The PDK used here is IHP SG13G2 with a modified .lib file: the timing, capacitance and power values were changed, while the .lef, .gds and wire RC files are unchanged. All results below are for the modified .lib, and differ from what the original PDK gives.

--- config.mk ---
export PLATFORM = ihp-sg13g2
export DESIGN_NAME = cmp_seq
export DESIGN_NICKNAME = d
export VERILOG_FILES = /design/src/rtl/cmp_seq.sv
export SDC_FILE = /design/constraint.sdc
export NUM_CORES = 1
export LEC_CHECK = 0
export BUFFER_PORTS_ARGS = -buffer_cell sg13g2_buf_4
export CORE_MARGIN = 20
export CORE_UTILIZATION = 45
export DETAILED_ROUTE_END_ITERATION = 12
export GPL_TIMING_DRIVEN = 0
export LIB_FILES = /design/modified/sg13g2_stdcell_typ_1p20V_25C.lib
export PLACE_DENSITY = 0.66
export SYNTH_ARGS = -nofsm -noshare
export SYNTH_HDL_FRONTEND = slang
export SYNTH_SLANG_ARGS = --single-unit
--- constraint.sdc ---
create_clock -name clk -period 0.8 [get_ports clk]
set_input_delay 0.04 -clock clk [delete_from_list [all_inputs] [get_ports clk]]
set_output_delay 0.04 -clock clk [all_outputs]
set_load 0.05 [all_outputs]
--- src/rtl/cmp_seq.sv ---
// cmp_seq: multi-mode chunked integer comparator for the ALU compare path.
// Scans operands MSB-first CHUNK bits per clock; mask result over valid/ready.
module cmp_seq #(
  parameter int WIDTH      = 32,
  parameter int CHUNK      = 8,
  parameter int EARLY_EXIT = 1
) (
  input  logic             clk,
  input  logic             rst_n,
  input  logic             in_valid,
  output logic             in_ready,
  input  logic [WIDTH-1:0] inA,
  input  logic [WIDTH-1:0] inB,
  input  logic [2:0]       mode,
  output logic             out_valid,
  input  logic             out_ready,
  output logic [WIDTH-1:0] cmpout,
  output logic             flag,
  output logic             err
);

  localparam int NCH = WIDTH / CHUNK;
  localparam int IW  = (NCH > 1) ? $clog2(NCH) : 1;
  localparam logic [WIDTH-1:0] MSB = {1'b1, {(WIDTH-1){1'b0}}};

  typedef enum logic [1:0] {
    IDLE = 2'd0,
    BUSY = 2'd1,
    DONE = 2'd2
  } state_t;

  state_t           state_q, state_d;
  logic [WIDTH-1:0] a_q, a_d, b_q, b_d;
  logic [2:0]       md_q, md_d;
  logic [IW-1:0]    idx_q, idx_d;
  logic             dec_q, dec_d;
  logic             lt_q, lt_d;
  logic [WIDTH-1:0] cmp_q, cmp_d;
  logic             flag_q, flag_d;
  logic             err_q, err_d;

  logic [CHUNK-1:0] ach, bch;
  logic             diff, dnow, ltnow, res, sgn, rsv, fin;

  // Operands shift left each step, so the live chunk is always the top one.
  assign ach = a_q[WIDTH-1 -: CHUNK];
  assign bch = b_q[WIDTH-1 -: CHUNK];
  assign diff  = (ach != bch);
  assign dnow  = dec_q | diff;
  assign ltnow = dec_q ? lt_q : (ach < bch);
  assign sgn = (mode == 3'b010) | (mode == 3'b100);
  assign rsv = mode[2] & mode[1];
  assign fin = ((EARLY_EXIT != 0) && diff && !dec_q) || (idx_q == '0);

  always_comb begin
    res = 1'b0;
    case (md_q)
      3'b000:         res = !dnow;
      3'b001:         res = dnow;
      3'b010, 3'b011: res = dnow && ltnow;
      3'b100, 3'b101: res = !(dnow && ltnow);
      default:        res = 1'b0;
    endcase
  end

  always_comb begin
    state_d = state_q;
    a_d     = a_q;
    b_d     = b_q;
    md_d    = md_q;
    idx_d   = idx_q;
    dec_d   = dec_q;
    lt_d    = lt_q;
    cmp_d   = cmp_q;
    flag_d  = flag_q;
    err_d   = err_q;
    case (state_q)
      IDLE: begin
        if (in_valid) begin
          a_d   = sgn ? (inA ^ MSB) : inA;
          b_d   = sgn ? (inB ^ MSB) : inB;
          md_d  = mode;
          idx_d = IW'(NCH - 1);
          dec_d = 1'b0;
          lt_d  = 1'b0;
          if (rsv) begin
            state_d = DONE;
            cmp_d   = '0;
            flag_d  = 1'b1;
            err_d   = 1'b1;
          end else begin
            state_d = BUSY;
          end
        end
      end
      BUSY: begin
        dec_d = dnow;
        lt_d  = dnow && ltnow;
        a_d   = a_q << CHUNK;
        b_d   = b_q << CHUNK;
        if (fin) begin
          state_d = DONE;
          cmp_d   = {WIDTH{res}};
          flag_d  = !res;
          err_d   = 1'b0;
        end else begin
          idx_d = idx_q - IW'(1);
        end
      end
      DONE: begin
        if (out_ready) state_d = IDLE;
      end
      default: state_d = IDLE;
    endcase
  end

  always_ff @(posedge clk or negedge rst_n) begin
    if (!rst_n) begin
      state_q <= IDLE;
      a_q     <= '0;
      b_q     <= '0;
      md_q    <= '0;
      idx_q   <= '0;
      dec_q   <= 1'b0;
      lt_q    <= 1'b0;
      cmp_q   <= '0;
      flag_q  <= 1'b1;
      err_q   <= 1'b0;
    end else begin
      state_q <= state_d;
      a_q     <= a_d;
      b_q     <= b_d;
      md_q    <= md_d;
      idx_q   <= idx_d;
      dec_q   <= dec_d;
      lt_q    <= lt_d;
      cmp_q   <= cmp_d;
      flag_q  <= flag_d;
      err_q   <= err_d;
    end
  end

  assign in_ready  = (state_q == IDLE);
  assign out_valid = (state_q == DONE);
  assign cmpout    = cmp_q;
  assign flag      = flag_q;
  assign err       = err_q;

endmodule

--- ihp-sg13g2_excerpts/config.mk ---
# From ihp-sg13g2/config.mk (excerpt)
# The design's config.mk overrides what is set with ?=.
export DONT_USE_CELLS += \
sg13g2_lgcp_1 \
sg13g2_sighold \
sg13g2_slgcp_1 \
sg13g2_dfrbp_2
export CORE_MARGIN ?= 17.5
export PLACE_DENSITY ?= 0.65
export MIN_ROUTING_LAYER    ?= Metal2
export MAX_ROUTING_LAYER    ?= Metal5
--- ihp-sg13g2_excerpts/tech.lef ---
# From ihp-sg13g2/lef/sg13g2_tech.lef (excerpt)
LAYER Metal1
  TYPE ROUTING ;
  DIRECTION HORIZONTAL ;
  PITCH 0.42 ;
  WIDTH 0.16 ;
END Metal1
LAYER Metal2
  TYPE ROUTING ;
  DIRECTION VERTICAL ;
  PITCH 0.48 ;
  WIDTH 0.20 ;
END Metal2
LAYER Metal3
  TYPE ROUTING ;
  DIRECTION HORIZONTAL ;
  PITCH 0.42 ;
  WIDTH 0.20 ;
END Metal3
LAYER Metal4
  TYPE ROUTING ;
  DIRECTION VERTICAL ;
  PITCH 0.48 ;
  WIDTH 0.20 ;
END Metal4
LAYER Metal5
  TYPE ROUTING ;
  DIRECTION HORIZONTAL ;
  PITCH 0.42 ;
  WIDTH 0.20 ;
END Metal5
# From ihp-sg13g2/lef/sg13g2_stdcell.lef (excerpt)
SITE CoreSite
  CLASS CORE ;
  SIZE 0.48 BY 3.78 ;
END CoreSite
--- ihp-sg13g2_excerpts/setRC.tcl ---
# From ihp-sg13g2/setRC.tcl (excerpt)
# Resistance in kohm and capacitance in pF, per um of wire. Final timing uses extracted values instead.
set_layer_rc -layer Metal2 -resistance 2.53519E-03 -capacitance 1.69121E-04
set_layer_rc -layer Metal3 -resistance 1.54329E-03 -capacitance 1.82832E-04
set_layer_rc -layer Metal4 -resistance 6.31424E-04 -capacitance 1.66454E-04
set_layer_rc -layer Metal5 -resistance 6.84051E-04 -capacitance 8.57431E-05
set_wire_rc -signal -resistance 2.07259E-03 -capacitance 1.73072E-04
set_wire_rc -clock -resistance 2.48603E-03 -capacitance 1.44812E-04
--- ihp-sg13g2_excerpts/modified/cells.lib ---
/* modified .lib: these are not the original PDK's values */
/* An excerpt, not the whole library; the values are the modified ones that the flow read. It holds,
   for a selection of cell families, the type with the most instances after synthesis of the first
   run. It also covers part of the worst setup path after synthesis of the first run. Some of that
   path's arcs have their delay table, with only the index points near the path's slews and loads.
   Where several tables fit an arc's edges, the slowest sets its delay; tables that set no delay on
   this path are left out. Further tables are examples, with their first few index points only.
   Everything else is left out. */
/* /design/modified/sg13g2_stdcell_typ_1p20V_25C.lib (modified) */
library (sg13g2_stdcell_typ_1p20V_25C) {
  delay_model : table_lookup;
  capacitive_load_unit (1,pf);
  leakage_power_unit : "1pW";
  time_unit : "1ns";
  voltage_unit : "1V";
  nom_voltage : 1.2;
  power_lut_template (POWER_7x7ds1) {
    variable_1 : input_transition_time;
    variable_2 : total_output_net_capacitance;
  }
  lu_table_template (TIMING_DELAY_7x7ds1) {
    variable_1 : input_net_transition;
    variable_2 : total_output_net_capacitance;
  }
  power_lut_template (passive_POWER_7x1ds1) {
    variable_1 : input_transition_time;
  }
  cell (sg13g2_a21oi_1) {
    area : 9.072;
    cell_leakage_power : 78.9891;
    pin (Y) {
      direction : "output";
      function : "!((A1*A2)+B1)";
      internal_power () {
        related_pin : "B1";
        rise_power (POWER_7x7ds1) {
          index_1 ("0.0186, 0.0966, 0.174");
          index_2 ("0.001, 0.0234");
          values ( \
            "0.00185202, 0.00222153", \
            "0.00180293, 0.00201601", \
            "0.0019301, 0.00195279" \
          );
        }
      }
    }
    pin (A1) {
      direction : "input";
      capacitance : 0.00253169;
    }
    pin (A2) {
      direction : "input";
      capacitance : 0.00256157;
    }
    pin (B1) {
      direction : "input";
      capacitance : 0.00241776;
    }
  }
  cell (sg13g2_a22oi_1) {
    area : 10.8486;
    pin (Y) {
      direction : "output";
      function : "!((A1*A2)+(B1*B2))";
      timing () {
        related_pin : "B1";
        timing_sense : negative_unate;
        timing_type : combinational;
        when : "(A1 * !A2)";
        cell_fall (TIMING_DELAY_7x7ds1) {
          index_1 ("0.0186, 0.0966, 0.174");
          index_2 ("0.001, 0.0234, 0.039");
          values ( \
            "0.0259311, 0.0874652, 0.129652", \
            "0.0429488, 0.112052, 0.15473", \
            "0.0532947, 0.132895, 0.177565" \
          );
        }
      }
    }
    pin (A1) {
      direction : "input";
      capacitance : 0.00260703;
    }
    pin (A2) {
      direction : "input";
      capacitance : 0.00260038;
    }
    pin (B1) {
      direction : "input";
      capacitance : 0.00255181;
    }
    pin (B2) {
      direction : "input";
      capacitance : 0.00253293;
    }
  }
  cell (sg13g2_and2_1) {
    area : 9.072;
    cell_leakage_power : 78.4377;
    pin (X) {
      direction : "output";
      function : "(A*B)";
      timing () {
        related_pin : "B";
        timing_sense : positive_unate;
        timing_type : combinational;
        cell_rise (TIMING_DELAY_7x7ds1) {
          index_1 ("0.174, 0.3294");
          index_2 ("0.001, 0.0234");
          values ( \
            "0.0712588, 0.11234", \
            "0.0888931, 0.131438" \
          );
        }
      }
    }
    pin (A) {
      direction : "input";
      capacitance : 0.00246628;
    }
    pin (B) {
      direction : "input";
      capacitance : 0.00246004;
    }
  }
  cell (sg13g2_buf_1) {
    area : 7.2576;
    cell_leakage_power : 59.5712;
    pin (X) {
      direction : "output";
      function : "A";
      timing () {
        related_pin : "A";
        timing_sense : positive_unate;
        timing_type : combinational;
        cell_rise (TIMING_DELAY_7x7ds1) {
          index_1 ("0.0186, 0.0966");
          index_2 ("0.001, 0.0234, 0.039");
          values ( \
            "0.0308146, 0.0714953, 0.0985124", \
            "0.0514441, 0.0925214, 0.119582" \
          );
        }
      }
    }
    pin (A) {
      direction : "input";
      capacitance : 0.00167491;
    }
  }
  cell (sg13g2_buf_2) {
    area : 9.072;
    pin (X) {
      direction : "output";
      function : "A";
      timing () {
        related_pin : "A";
        timing_sense : positive_unate;
        timing_type : combinational;
        cell_fall (TIMING_DELAY_7x7ds1) {
          index_1 ("0.0186, 0.0966");
          index_2 ("0.001, 0.0468, 0.078");
          values ( \
            "0.0378496, 0.0759922, 0.0977777", \
            "0.0603438, 0.0992924, 0.121131" \
          );
        }
      }
    }
    pin (A) {
      direction : "input";
      capacitance : 0.00193825;
    }
  }
  cell (sg13g2_dfrbpq_1) {
    area : 48.9888;
    cell_leakage_power : 296.099;
    pin (Q) {
      direction : "output";
      function : "IQ";
      timing () {
        related_pin : "CLK";
        timing_sense : non_unate;
        timing_type : rising_edge;
        cell_fall (TIMING_DELAY_7x7ds1) {
          index_1 ("0.0186, 0.0966, 0.174");
          index_2 ("0.001, 0.0234, 0.039");
          values ( \
            "0.0833139, 0.112924, 0.131615", \
            "0.103623, 0.133301, 0.152066", \
            "0.117276, 0.146938, 0.165682" \
          );
        }
      }
    }
    pin (CLK) {
      direction : "input";
      capacitance : 0.00271429;
      internal_power () {
        rise_power (passive_POWER_7x1ds1) {
          index_1 ("0.0186, 0.0966, 0.174");
          values ( \
            "0.010384, 0.0100209, 0.0100457" \
          );
        }
      }
    }
    pin (D) {
      direction : "input";
      capacitance : 0.00139123;
    }
    pin (RESET_B) {
      direction : "input";
      capacitance : 0.00498493;
    }
    ff (IQ,IQN) {
      clear : "RESET_B'";
      clocked_on : "CLK";
      next_state : "D";
    }
  }
  cell (sg13g2_inv_1) {
    area : 5.4432;
    cell_leakage_power : 64.2633;
    pin (Y) {
      direction : "output";
      function : "!(A)";
      timing () {
        related_pin : "A";
        timing_sense : negative_unate;
        timing_type : combinational;
        cell_rise (TIMING_DELAY_7x7ds1) {
          index_1 ("0.0186, 0.0966");
          index_2 ("0.001, 0.0234");
          values ( \
            "0.0115162, 0.0475423", \
            "0.0223067, 0.0713322" \
          );
        }
      }
    }
    pin (A) {
      direction : "input";
      capacitance : 0.00197854;
    }
  }
  cell (sg13g2_mux2_1) {
    area : 18.144;
    cell_leakage_power : 160.12;
    pin (X) {
      direction : "output";
      function : "(!S*A0)+(S*A1)";
      timing () {
        related_pin : "A0";
        timing_sense : positive_unate;
        timing_type : combinational;
        cell_rise (TIMING_DELAY_7x7ds1) {
          index_1 ("0.0186, 0.0966, 0.174");
          index_2 ("0.001, 0.0234, 0.039");
          values ( \
            "0.0785401, 0.148746, 0.192875", \
            "0.113845, 0.184382, 0.228606", \
            "0.13787, 0.209294, 0.253661" \
          );
        }
      }
    }
    pin (A0) {
      direction : "input";
      capacitance : 0.0020298;
    }
    pin (A1) {
      direction : "input";
      capacitance : 0.00210577;
    }
    pin (S) {
      direction : "input";
      capacitance : 0.00368673;
    }
  }
  cell (sg13g2_nand2_1) {
    area : 7.2576;
    cell_leakage_power : 95.0574;
    pin (Y) {
      direction : "output";
      function : "!(A*B)";
      timing () {
        related_pin : "A";
        timing_sense : negative_unate;
        timing_type : combinational;
        cell_rise (TIMING_DELAY_7x7ds1) {
          index_1 ("0.0186, 0.0966, 0.174");
          index_2 ("0.001, 0.0234");
          values ( \
            "0.0193103, 0.0738313", \
            "0.0371498, 0.110086", \
            "0.0460524, 0.138812" \
          );
        }
      }
    }
    pin (A) {
      direction : "input";
      capacitance : 0.0024819;
    }
    pin (B) {
      direction : "input";
      capacitance : 0.00256118;
    }
  }
  cell (sg13g2_nor2_1) {
    area : 7.2576;
    pin (Y) {
      direction : "output";
      function : "!(A+B)";
      timing () {
        related_pin : "B";
        timing_sense : negative_unate;
        timing_type : combinational;
        cell_rise (TIMING_DELAY_7x7ds1) {
          index_1 ("0.0186, 0.0966, 0.174");
          index_2 ("0.039, 0.0648");
          values ( \
            "0.162526, 0.255895", \
            "0.18483, 0.27856", \
            "0.206595, 0.30028" \
          );
        }
      }
    }
    pin (A) {
      direction : "input";
      capacitance : 0.00270621;
    }
    pin (B) {
      direction : "input";
      capacitance : 0.00259796;
    }
  }
  cell (sg13g2_nor2b_1) {
    area : 9.072;
    cell_leakage_power : 106.812;
    pin (Y) {
      direction : "output";
      function : "!(A+!B_N)";
    }
    pin (A) {
      direction : "input";
      capacitance : 0.0026019;
    }
    pin (B_N) {
      direction : "input";
      capacitance : 0.00201668;
    }
  }
  cell (sg13g2_o21ai_1) {
    area : 9.072;
    cell_leakage_power : 69.652;
    pin (Y) {
      direction : "output";
      function : "!((A1+A2)*B1)";
      timing () {
        related_pin : "A1";
        timing_sense : negative_unate;
        timing_type : combinational;
        cell_rise (TIMING_DELAY_7x7ds1) {
          index_1 ("0.0186, 0.0966");
          index_2 ("0.001, 0.0234, 0.039");
          values ( \
            "0.0481259, 0.161011, 0.238308", \
            "0.0686508, 0.184343, 0.261844" \
          );
        }
      }
      internal_power () {
        related_pin : "B1";
        rise_power (POWER_7x7ds1) {
          index_1 ("0.0186, 0.0966, 0.174");
          index_2 ("0.001, 0.0234, 0.039");
          values ( \
            "0.00195054, 0.00254204, 0.00253326", \
            "0.0017739, 0.00227019, 0.00231508", \
            "0.00194467, 0.00210359, 0.00226063" \
          );
        }
      }
    }
    pin (A1) {
      direction : "input";
      capacitance : 0.00323669;
    }
    pin (A2) {
      direction : "input";
      capacitance : 0.00320698;
    }
    pin (B1) {
      direction : "input";
      capacitance : 0.00308124;
    }
  }
  cell (sg13g2_or2_1) {
    area : 9.072;
    cell_leakage_power : 76.9797;
    pin (X) {
      direction : "output";
      function : "(A+B)";
      timing () {
        related_pin : "A";
        timing_sense : positive_unate;
        timing_type : combinational;
        cell_rise (TIMING_DELAY_7x7ds1) {
          index_1 ("0.0186, 0.0966");
          index_2 ("0.001, 0.0234");
          values ( \
            "0.038893, 0.0844153", \
            "0.064536, 0.110419" \
          );
        }
      }
    }
    pin (A) {
      direction : "input";
      capacitance : 0.00182687;
    }
    pin (B) {
      direction : "input";
      capacitance : 0.00169987;
    }
  }
  cell (sg13g2_xor2_1) {
    area : 14.5152;
    cell_leakage_power : 116.435;
    pin (X) {
      direction : "output";
      function : "(A^B)";
      timing () {
        related_pin : "A";
        timing_sense : non_unate;
        timing_type : combinational;
        cell_rise (TIMING_DELAY_7x7ds1) {
          index_1 ("0.0186, 0.0966, 0.174");
          index_2 ("0.001, 0.0234, 0.039");
          values ( \
            "0.0587262, 0.190667, 0.281033", \
            "0.0873396, 0.223767, 0.314427", \
            "0.10485, 0.25163, 0.343049" \
          );
        }
      }
    }
    pin (A) {
      direction : "input";
      capacitance : 0.00396424;
    }
    pin (B) {
      direction : "input";
      capacitance : 0.00354357;
    }
  }
}
Results with the modified .lib:
# Use of the excerpt's cells after synthesis of the first run
# synth_cell_usage
lib_cell	n	total_area_um2
dfrbpq_1	76	3723.1
a21oi_1	54	489.9
o21ai_1	54	489.9
buf_1	54	391.9
nand2_1	49	355.6
and2_1	46	417.3
inv_1	26	141.5
a22oi_1	20	217.0
nor2b_1	10	90.7
mux2_1	9	163.3
nor2_1	9	65.3
xor2_1	3	43.5
or2_1	3	27.2
buf_2	1	9.1
types not in the excerpt (12)	26	321.1
all cells	440	6946.6

# Cell delays on the worst setup path before layout of the first run
# OpenSTA, ideal clock, no wires.
# synth_launch
path_type	register to register
launch_clock_arrival_ns	0.0000
# synth_path_arcs
lib_cell	pins	edge_in_out	input_slew_ns	fanout	output_load_pF	cell_delay_ns
dfrbpq_1	CLK to Q	rise to fall	0.0000	1	0.0019	0.0797
buf_2	A to X	fall to fall	0.0092	9	0.0228	0.0533
nor2_1	B to Y	fall to rise	0.0292	3	0.0551	0.2238
and2_1	B to X	rise to rise	0.2908	4	0.0129	0.1068
buf_1	A to X	rise to rise	0.0403	10	0.0250	0.0802
buf_1	A to X	rise to rise	0.0684	10	0.0263	0.0899
a22oi_1	B1 to Y	rise to fall	0.0716	1	0.0019	0.0403
inv_1	A to Y	fall to rise	0.0297	1	0.0014	0.0137
# synth_capture
t_arrival_ns	0.6876
required_ns	0.7394
setup_slack_ns	0.0518

Results with the modified .lib:
==> run summary, run 1 <==
Setup repair after global routing could not meet its margin everywhere. The clock slew at the register clock pins of the worst setup and hold paths was 0.02 ns; the detailed-placement wirelength estimate was 13500 µm. The number of H-tree levels came out at 4. The flow ran to the end, but the final reports show violations. Based on the critical path, the design can be clocked at up to 1280 MHz. The final critical path takes up 98.0% of the cycle. The launch instance of the worst register-to-register path is b_q[31]$_DFFE_PN0P_. By startpoint and endpoint, the worst setup path is classified as reg2reg. Time the final worst path needs with I/O delays and setup: 0.784 ns. Fill cells in the final layout number 705.

In this run the cell area measured after placement is 0.00880 mm². In the routed layout, each cell is associated on average with a via count of 5.60. From synthesis to final layout, the design area changed by 46.8%. The clock passes through at most 2 buffers. For the count of pins over their slew limit, the log shows 0. The maximum VDD drop came out at 21.5 mV. The synthesized netlist cell count is 440, and the number of max-fanout violations in the final report is 1. After synthesis, the netlist uses 26 different library cells. The number of cells on the worst hold path is 3.

Sequential elements use 53.6% of the synthesized area. Across the run, the number of max-cap violations was 0. The worst hold path terminates at a_q[14]$_DFFE_PN0P_. In this run the critical register-to-register path is captured at flag$_DFFE_PN1P_.

After synthesis, the largest area contributor takes up 53.6% of total cell area. The tools report the number of antenna violations at the first check in global routing as 0. For the data required time of the worst path, the log shows 0.91 ns.

The instance count after placement with tap cells included came out at 589. The run gives 0.17 ns as the worst-skew pair later-pin latency. The leading area contributor after synthesis is sg13g2_dfrbpq_1. The first global-routing pass estimated 26700 µm of wire. TritonCTS built the clock tree. Counting cells, the worst reg-to-reg path comes to 6. The combined area of the multi-input logic cells was 0.00269 mm².

The logs give 0 for the residual overflow from global routing and 0 for the count of inserted tapcells. After the last flow step, the layout net total stands at 736. The routed wire length per instance was 26.5 µm; the smallest hold slack was 0.00341 ns. Registers take 0.00373 mm². At the pin with the least slew margin, the transition time is 0.158 ns.

For the number of routed nets with antenna violations, the log shows 0. The setup slack of the most critical reg-to-reg path was 0.02 ns; the overall global routing resource usage was 8.96%. The number of antenna diodes in the final layout is 0. The synthesized design contains 76 register bits.

The die extent in x was 164 µm; the initial standard-cell utilization of the core was 46.4%. Cell at the root of the clock tree: sg13g2_buf_4. Entering global routing, the biggest net connects 17 pins. The tree built by TritonCTS fans out to 76 sinks. The synthesis warning total is 1. For the total DRC errors in the routed layout, the log shows 0. The die covers 0.0270 mm². The final wirelength was 17600 µm. The detailed router finished its first iteration with 171 violations. The logs give 0.0102 mm² for the total non-filler cell area in the finished layout and 667 for the number of non-filler instances in the completed layout. In this run the most critical hold path is launched from inA[14]. The tools report the worst path arrival time as 0.89 ns.

Setup violations remaining at the end of the flow were counted as 0. In the post-synthesis netlist, the biggest area contributors are sg13g2_dfrbpq_1 54%, sg13g2_a21oi_1 7.1%, sg13g2_o21ai_1 7.1%. The number of top-level design ports is 107, and the proportion of layout cells with a drive suffix above 1 is 23.4%.

The routed layout has 3737 vias. The final hold violation count came out at 0. For the post-synthesis net count, the log shows 511. Summed over all cells, the static leakage comes to 250 nW. The total CTS buffers came out at 17. The floorplan has 32 rows.

Most used flip-flop cell after synthesis: sg13g2_dfrbpq_1. The final reports fail on fanout limit. The run gives 0.521 as the routability congestion estimate. The run gives 3946 as the via count of the first global-routing pass.

For this run, the detailed router's first-pass iteration total came to 4. The tools report the area of the mapped netlist as 0.00695 mm². The maximum fanout along the worst path is 3. A synthesized cell averages 15.8 µm². The number of I/O port buffers was 106; the power density over the cells was 1580 mW/mm². The tools report the worst setup skew after layout as 0.00371 ns.

The die height came out at 164 µm. The worst setup path is captured at a register. The worst pin sits at a relative slew slack of 93.7%. The worst setup path is launched from a register. The total area inside the core boundary comes to 0.0150 mm². The tightest min-delay check is of the in2reg type.
[synth_stat cells, drive strengths merged, types with 5 or more instances]
cell / count
dfrbpq: 76
a21oi: 55
buf: 55
o21ai: 54
nand2: 49
and2: 46
inv: 26
a22oi: 20
nor2b: 10
mux2: 9
nand2b: 9
nor2: 9
a221oi: 5
[final cells by class]
cell class / count / share of cell area (%)
flip-flops and latches: 76 / 36.5
repair buffers: 208 / 27.4
multi-input cells: 283 / 26.4
clock buffers: 21 / 4.41
plain buffers: 53 / 3.83
inverters: 26 / 1.39
[through the flow]
stage          TNS [ns]  setup slack (ns)  util, %  power, mW
6_report              0            0.0157     68.1       16.1
5_1_grt         -0.0548           -0.0273     68.1       17.0
4_1_cts               0            0.0137     67.5       16.0
3_5_place_dp      -6.15            -0.174     58.7       13.4
3_3_place_gp    -0.0115          -0.00606     56.6       12.9
2_1_floorplan         0            0.0518        -       11.2
[repair_timing]
| action | CTS | global route |
|---|---|---|
| endpoints found under the setup margin | 61 | 56 |
| hold buffers | 51 | 0 |
| endpoints found under the hold margin | 51 | 0 |
| pin swaps | 2 | 7 |
| setup buffers | 2 | 6 |
| resized for setup | 11 | 17 |
[flip-flops by register name, summed over array words and instances (netlist names)]
signal and count:
a_q 32, b_q 32, md_q 3, idx_q 2, state_q 2, cmpout 1
dec_q 1, err 1, flag 1, lt_q 1
[critical path: stages, from the launching register on]
cell and delay (ns):
sg13g2_dfrbpq_2 0.10, sg13g2_xor2_1 0.10, sg13g2_nor4_2 0.10, sg13g2_and4_1 0.11
sg13g2_mux2_1 0.16, sg13g2_o21ai_1 0.10, sg13g2_o21ai_1 0.05
[report_power, final]
group	internal (mW)	switching, mW
registers	7.18	0.655
clock network	1.40	0.959
logic	2.38	3.56
total	11.0	5.17
[routing by layer]
metal	vias to the layer above	global-route usage [%]	routed length (µm)
Metal1	1972	-	-
Metal2	1688	22.7	9280
Metal3	75	14.1	7840
Metal4	2	0	511
Metal5	-	0	13
[cell usage in the layout, fill, tap and decap left out, types with 3 or more instances in the layout]
master,count
sg13g2_xor2_1,3
sg13g2_inv_1,26
sg13g2_nand2b_1,8
sg13g2_o21ai_1,54
sg13g2_buf_8,16
sg13g2_nor2_1,8
sg13g2_dfrbpq_1,74
sg13g2_mux2_1,9
sg13g2_buf_2,16
sg13g2_buf_4,115
sg13g2_and2_1,45
sg13g2_a21oi_1,54
sg13g2_a22oi_1,20
sg13g2_dlygate4sd3_1,51
sg13g2_a221oi_1,5
sg13g2_nand2_1,48
sg13g2_or2_1,3
sg13g2_a21o_1,3
sg13g2_nor2b_1,9
sg13g2_buf_1,84
[cells by family (layout without fill, tap and decap cells)]
logic type / Yosys count / in the layout / synth area share, %
compound gates: 137 / 137 / 19.0
simple gates: 133 / 133 / 16.4
buf+inv: 81 / 308 / 7.81
flops: 76 / 76 / 53.6
mux: 9 / 9 / 2.35
xor+xnor: 4 / 4 / 0.836
[worst max-delay path by stage]
stage	slack, ns	startpoint	to	cells past startpoint
2_1_floorplan	0.05	state_q[0]$_DFFE_PN0P_	b_q[4]$_DFFE_PN0P_	7
3_3_place_gp	-0.006	state_q[0]$_DFFE_PN0P_	a_q[30]$_DFFE_PN0P_	7
3_5_place_dp	-0.17	state_q[0]$_DFFE_PN0P_	b_q[13]$_DFFE_PN0P_	10
4_1_cts	0.01	state_q[0]$_DFFE_PN0P_	b_q[8]$_DFFE_PN0P_	7
5_1_grt	-0.03	b_q[31]$_DFFE_PN0P_	cmpout[30]$_DFFE_PN0P_	6
6_report	0.02	b_q[31]$_DFFE_PN0P_	flag$_DFFE_PN1P_	6
Note: power is estimated with default switching activity, not from simulation.
==> inputs of run 2 (changes only) <==
CTS_BUF_LIST = sg13g2_buf_16   (was default)
Results with the modified .lib:
==> run 2 against run 1 <==
Effect of this change:
- the run still ends with fanout limit unresolved
- critical path type unchanged
- first-iteration DRC count decreased by 9.9%
- hold slack improved by 0.024 ns
- clock power increased by 59%
- via count down 4.5%
==> run summary, run 2 (synthesis results as in run 1) <==
The analysis attributes to cell leakage a power of 263 nW. Time the final worst path needs with I/O delays and setup: 0.778 ns. At the pin with the least slew margin, the transition time is 0.158 ns. The die extent in x was 164 µm. In the global route stage, Metal4 resource usage came out at 0%. In this run the clock root is driven by a sg13g2_buf_16.

In this run the worst path has a maximum fanout of 3. From synthesis to final layout, the design area changed by 40.3%. The via count of the first global-routing pass is 3723, and the worst setup slack after layout is 0.0222 ns. The H-tree was split into 4 levels.

For this configuration, the core starts out at a cell density of 46.4%. The critical path is of the reg2reg type. After filler insertion, the fill cell instance count of the layout stands at 750. The worst setup path is launched from a register.

The multi-input combinational cells in the finished layout cover a total of 0.00272 mm². The finished cells cover 0.00975 mm². The maximum number of pins on one net before global-route repair came out at 17. The number of routed nets with antenna violations is 0, and the number of cells traversed by the worst register-to-register path is 6. The detailed router placed 3568 vias in this run. At the worst endpoint, the required time is 0.84 ns.

Total placed instance area: 0.00880 mm². Across the run, the number of max-cap violations was 0. The worst hold path belongs to the class in2reg. Dividing total power by cell area gives a power density of 1790 mW/mm². The run gives 0.11 ns as the worst-skew pair later-pin latency. The first detailed-routing pass ran for 4 iterations. The tools report the worst setup skew after layout as 0.00638 ns.

For this run, design rule violations remaining after detail routing come to 0. The Metal3 usage in global routing is 14.1%, and the Metal2 track demand over resource is 21.3%. In the final layout, the share of cells above drive strength 1 is 24.9%.

For this run the aggregate overflow at the end of global routing stands at 0. In this run, CTS created clock tree buffers numbering 17. For the final hold violation count, the log shows 0. After layout, the design draws a total of 17.4 mW.

The post-placement setup slack was -0.174 ns; the number of top-level design ports was 107. The tools report the start point of the worst hold path as inB[6]. The die height was 164 µm. The final reports fail on fanout limit.

The global-route wire length before repair was 25600 µm; the smallest hold slack was 0.0279 ns. The routed wire length per instance came out at 27.5 µm. The count of pins over their slew limit is 0, and the number of I/O port buffers is 106.

The longest clock path from root to sink contains 2 buffers. After detailed routing, the number of vias per cell comes to 5.76. The flow ran to the end, but the final reports show violations. Highest-utilization routing layer at the global route stage: Metal2. Measured against its own limit, the worst slew margin works out to 93.7%.

Clock-pin slew was measured on the worst setup and hold paths at 0.01 ns. The floorplan has 32 rows. TritonCTS built the clock tree. For the final wirelength, the log shows 17000 µm.

The tools report the detailed-placement wirelength estimate as 13500 µm. The total number of nets in the final design is 688, and the number of cells on the worst hold path is 3. Across the VDD grid, the largest voltage drop is 29.8 mV. Once layout is complete, the utilization of the core stands at 65.1%. Most common library cell in the layout ignoring fill and taps: sg13g2_buf_4.

The tools report the endpoint class of the critical path as a register. The tools report the number of antenna violations at the first check in global routing as 0. Setup repair after global routing could not meet its margin everywhere. The overall global routing resource usage is 8.62%, and the worst path arrival time is 0.82 ns. The top cell types in the final layout, fill and taps aside, are 110 x sg13g2_buf_4, 88 x sg13g2_buf_1, 74 x sg13g2_dfrbpq_1, 54 x sg13g2_o21ai_1, 52 x sg13g2_a21oi_1. In this run the critical register-to-register path is captured at flag$_DFFE_PN1P_. In this run the standard cell core region covers 0.0150 mm².

For hold timing, the worst endpoint is b_q[6]$_DFFE_PN0P_. In the final layout, the registers with the most flip-flops are a_q: 32 flops, b_q: 32 flops, md_q: 3 flops. The number of max-fanout violations in the final report is 1, and the footprint of the flip-flops and latches is 0.00373 mm². The design received a total of 0 well taps at floorplan.

The tools report the routability congestion estimate as 0.521. In the finished design, the share of the clock period the worst path needs comes to 97.2%. The clock net sink count is 76, and the setup slack of the most critical reg-to-reg path is 0.02 ns.

For the number of inserted diodes, the log shows 0. Setup violations remaining at the end of the flow were counted as 0. Timing would allow up to 1290 MHz. The detailed router finished its first iteration with 154 violations.

The die covers 0.0270 mm². Launch instance of the worst register-to-register path: b_q[31]$_DFFE_PN0P_.
-- run 2: changes by cell type in the layout (fill, tap and decap cells not counted), moves of 2 or more --
cell                  before  now
sg13g2_buf_16              0   17
sg13g2_a21oi_1            54   52
sg13g2_a21oi_2             1    3
sg13g2_buf_1              84   88
sg13g2_dlygate4sd3_1      51    0
sg13g2_buf_8              16    0
sg13g2_buf_4             115  110
sg13g2_inv_1              26   30
-- run 2: worst max path at each step --
stage                                start                      to  slack (ns)  cells after the start
finish                 b_q[31]$_DFFE_PN0P_        flag$_DFFE_PN1P_        0.02                      6
global route           b_q[31]$_DFFE_PN0P_  cmpout[30]$_DFFE_PN0P_       -0.02                      6
CTS                    a_q[27]$_DFFE_PN0P_        flag$_DFFE_PN1P_        0.01                      6
detailed placement  state_q[0]$_DFFE_PN0P_     b_q[13]$_DFFE_PN0P_       -0.17                     10
global placement    state_q[0]$_DFFE_PN0P_     a_q[30]$_DFFE_PN0P_      -0.006                      7
floorplan           state_q[0]$_DFFE_PN0P_      b_q[4]$_DFFE_PN0P_        0.05                      7
-- run 2: worst max-delay path, cell delays in order, from the launching register on --
cell             delay (ns)
sg13g2_dfrbpq_2        0.09
sg13g2_xor2_1          0.10
sg13g2_nor4_2          0.10
sg13g2_and4_1          0.11
sg13g2_mux2_1          0.16
sg13g2_o21ai_1         0.10
sg13g2_o21ai_1         0.05
-- run 2: stage by stage --
step                std cells  TNS [ns]
floorplan                 440         0
global placement          546   -0.0115
detailed placement        589     -6.15
CTS                       611         0
global route              619   -0.0682
finish                    619         0
-- run 2: area by class of cell --
class                      instances  area share, %
multi-input combinational        283           27.9
inverter                          26           1.45
clock inverter                     4          0.223
sequential                        76           38.2
buffer                            53           3.98
timing repair buffer             160           20.3
clock buffer                      17           7.91
-- run 2: repair_timing --
action,CTS,global route
setup buffers,2,9
resized for setup,11,19
setup endpoints to repair,61,56
hold endpoints to repair,0,0
pin swaps,2,9
hold buffers,0,0
-- run 2: routing by layer --
layer / routed length [µm] / share of wire, % / up-vias
Metal5: 0 / 0 / -
Metal3: 7730 / 45 / 56
Metal2: 8820 / 52 / 1639
Metal1: - / - / 1873
Metal4: 476 / 2.8 / 0
-- run 2: power breakdown --
part | switching (mW) | internal (mW)
combinational | 3.55 | 2.29
sequential | 0.658 | 7.18
clock | 1.15 | 2.60
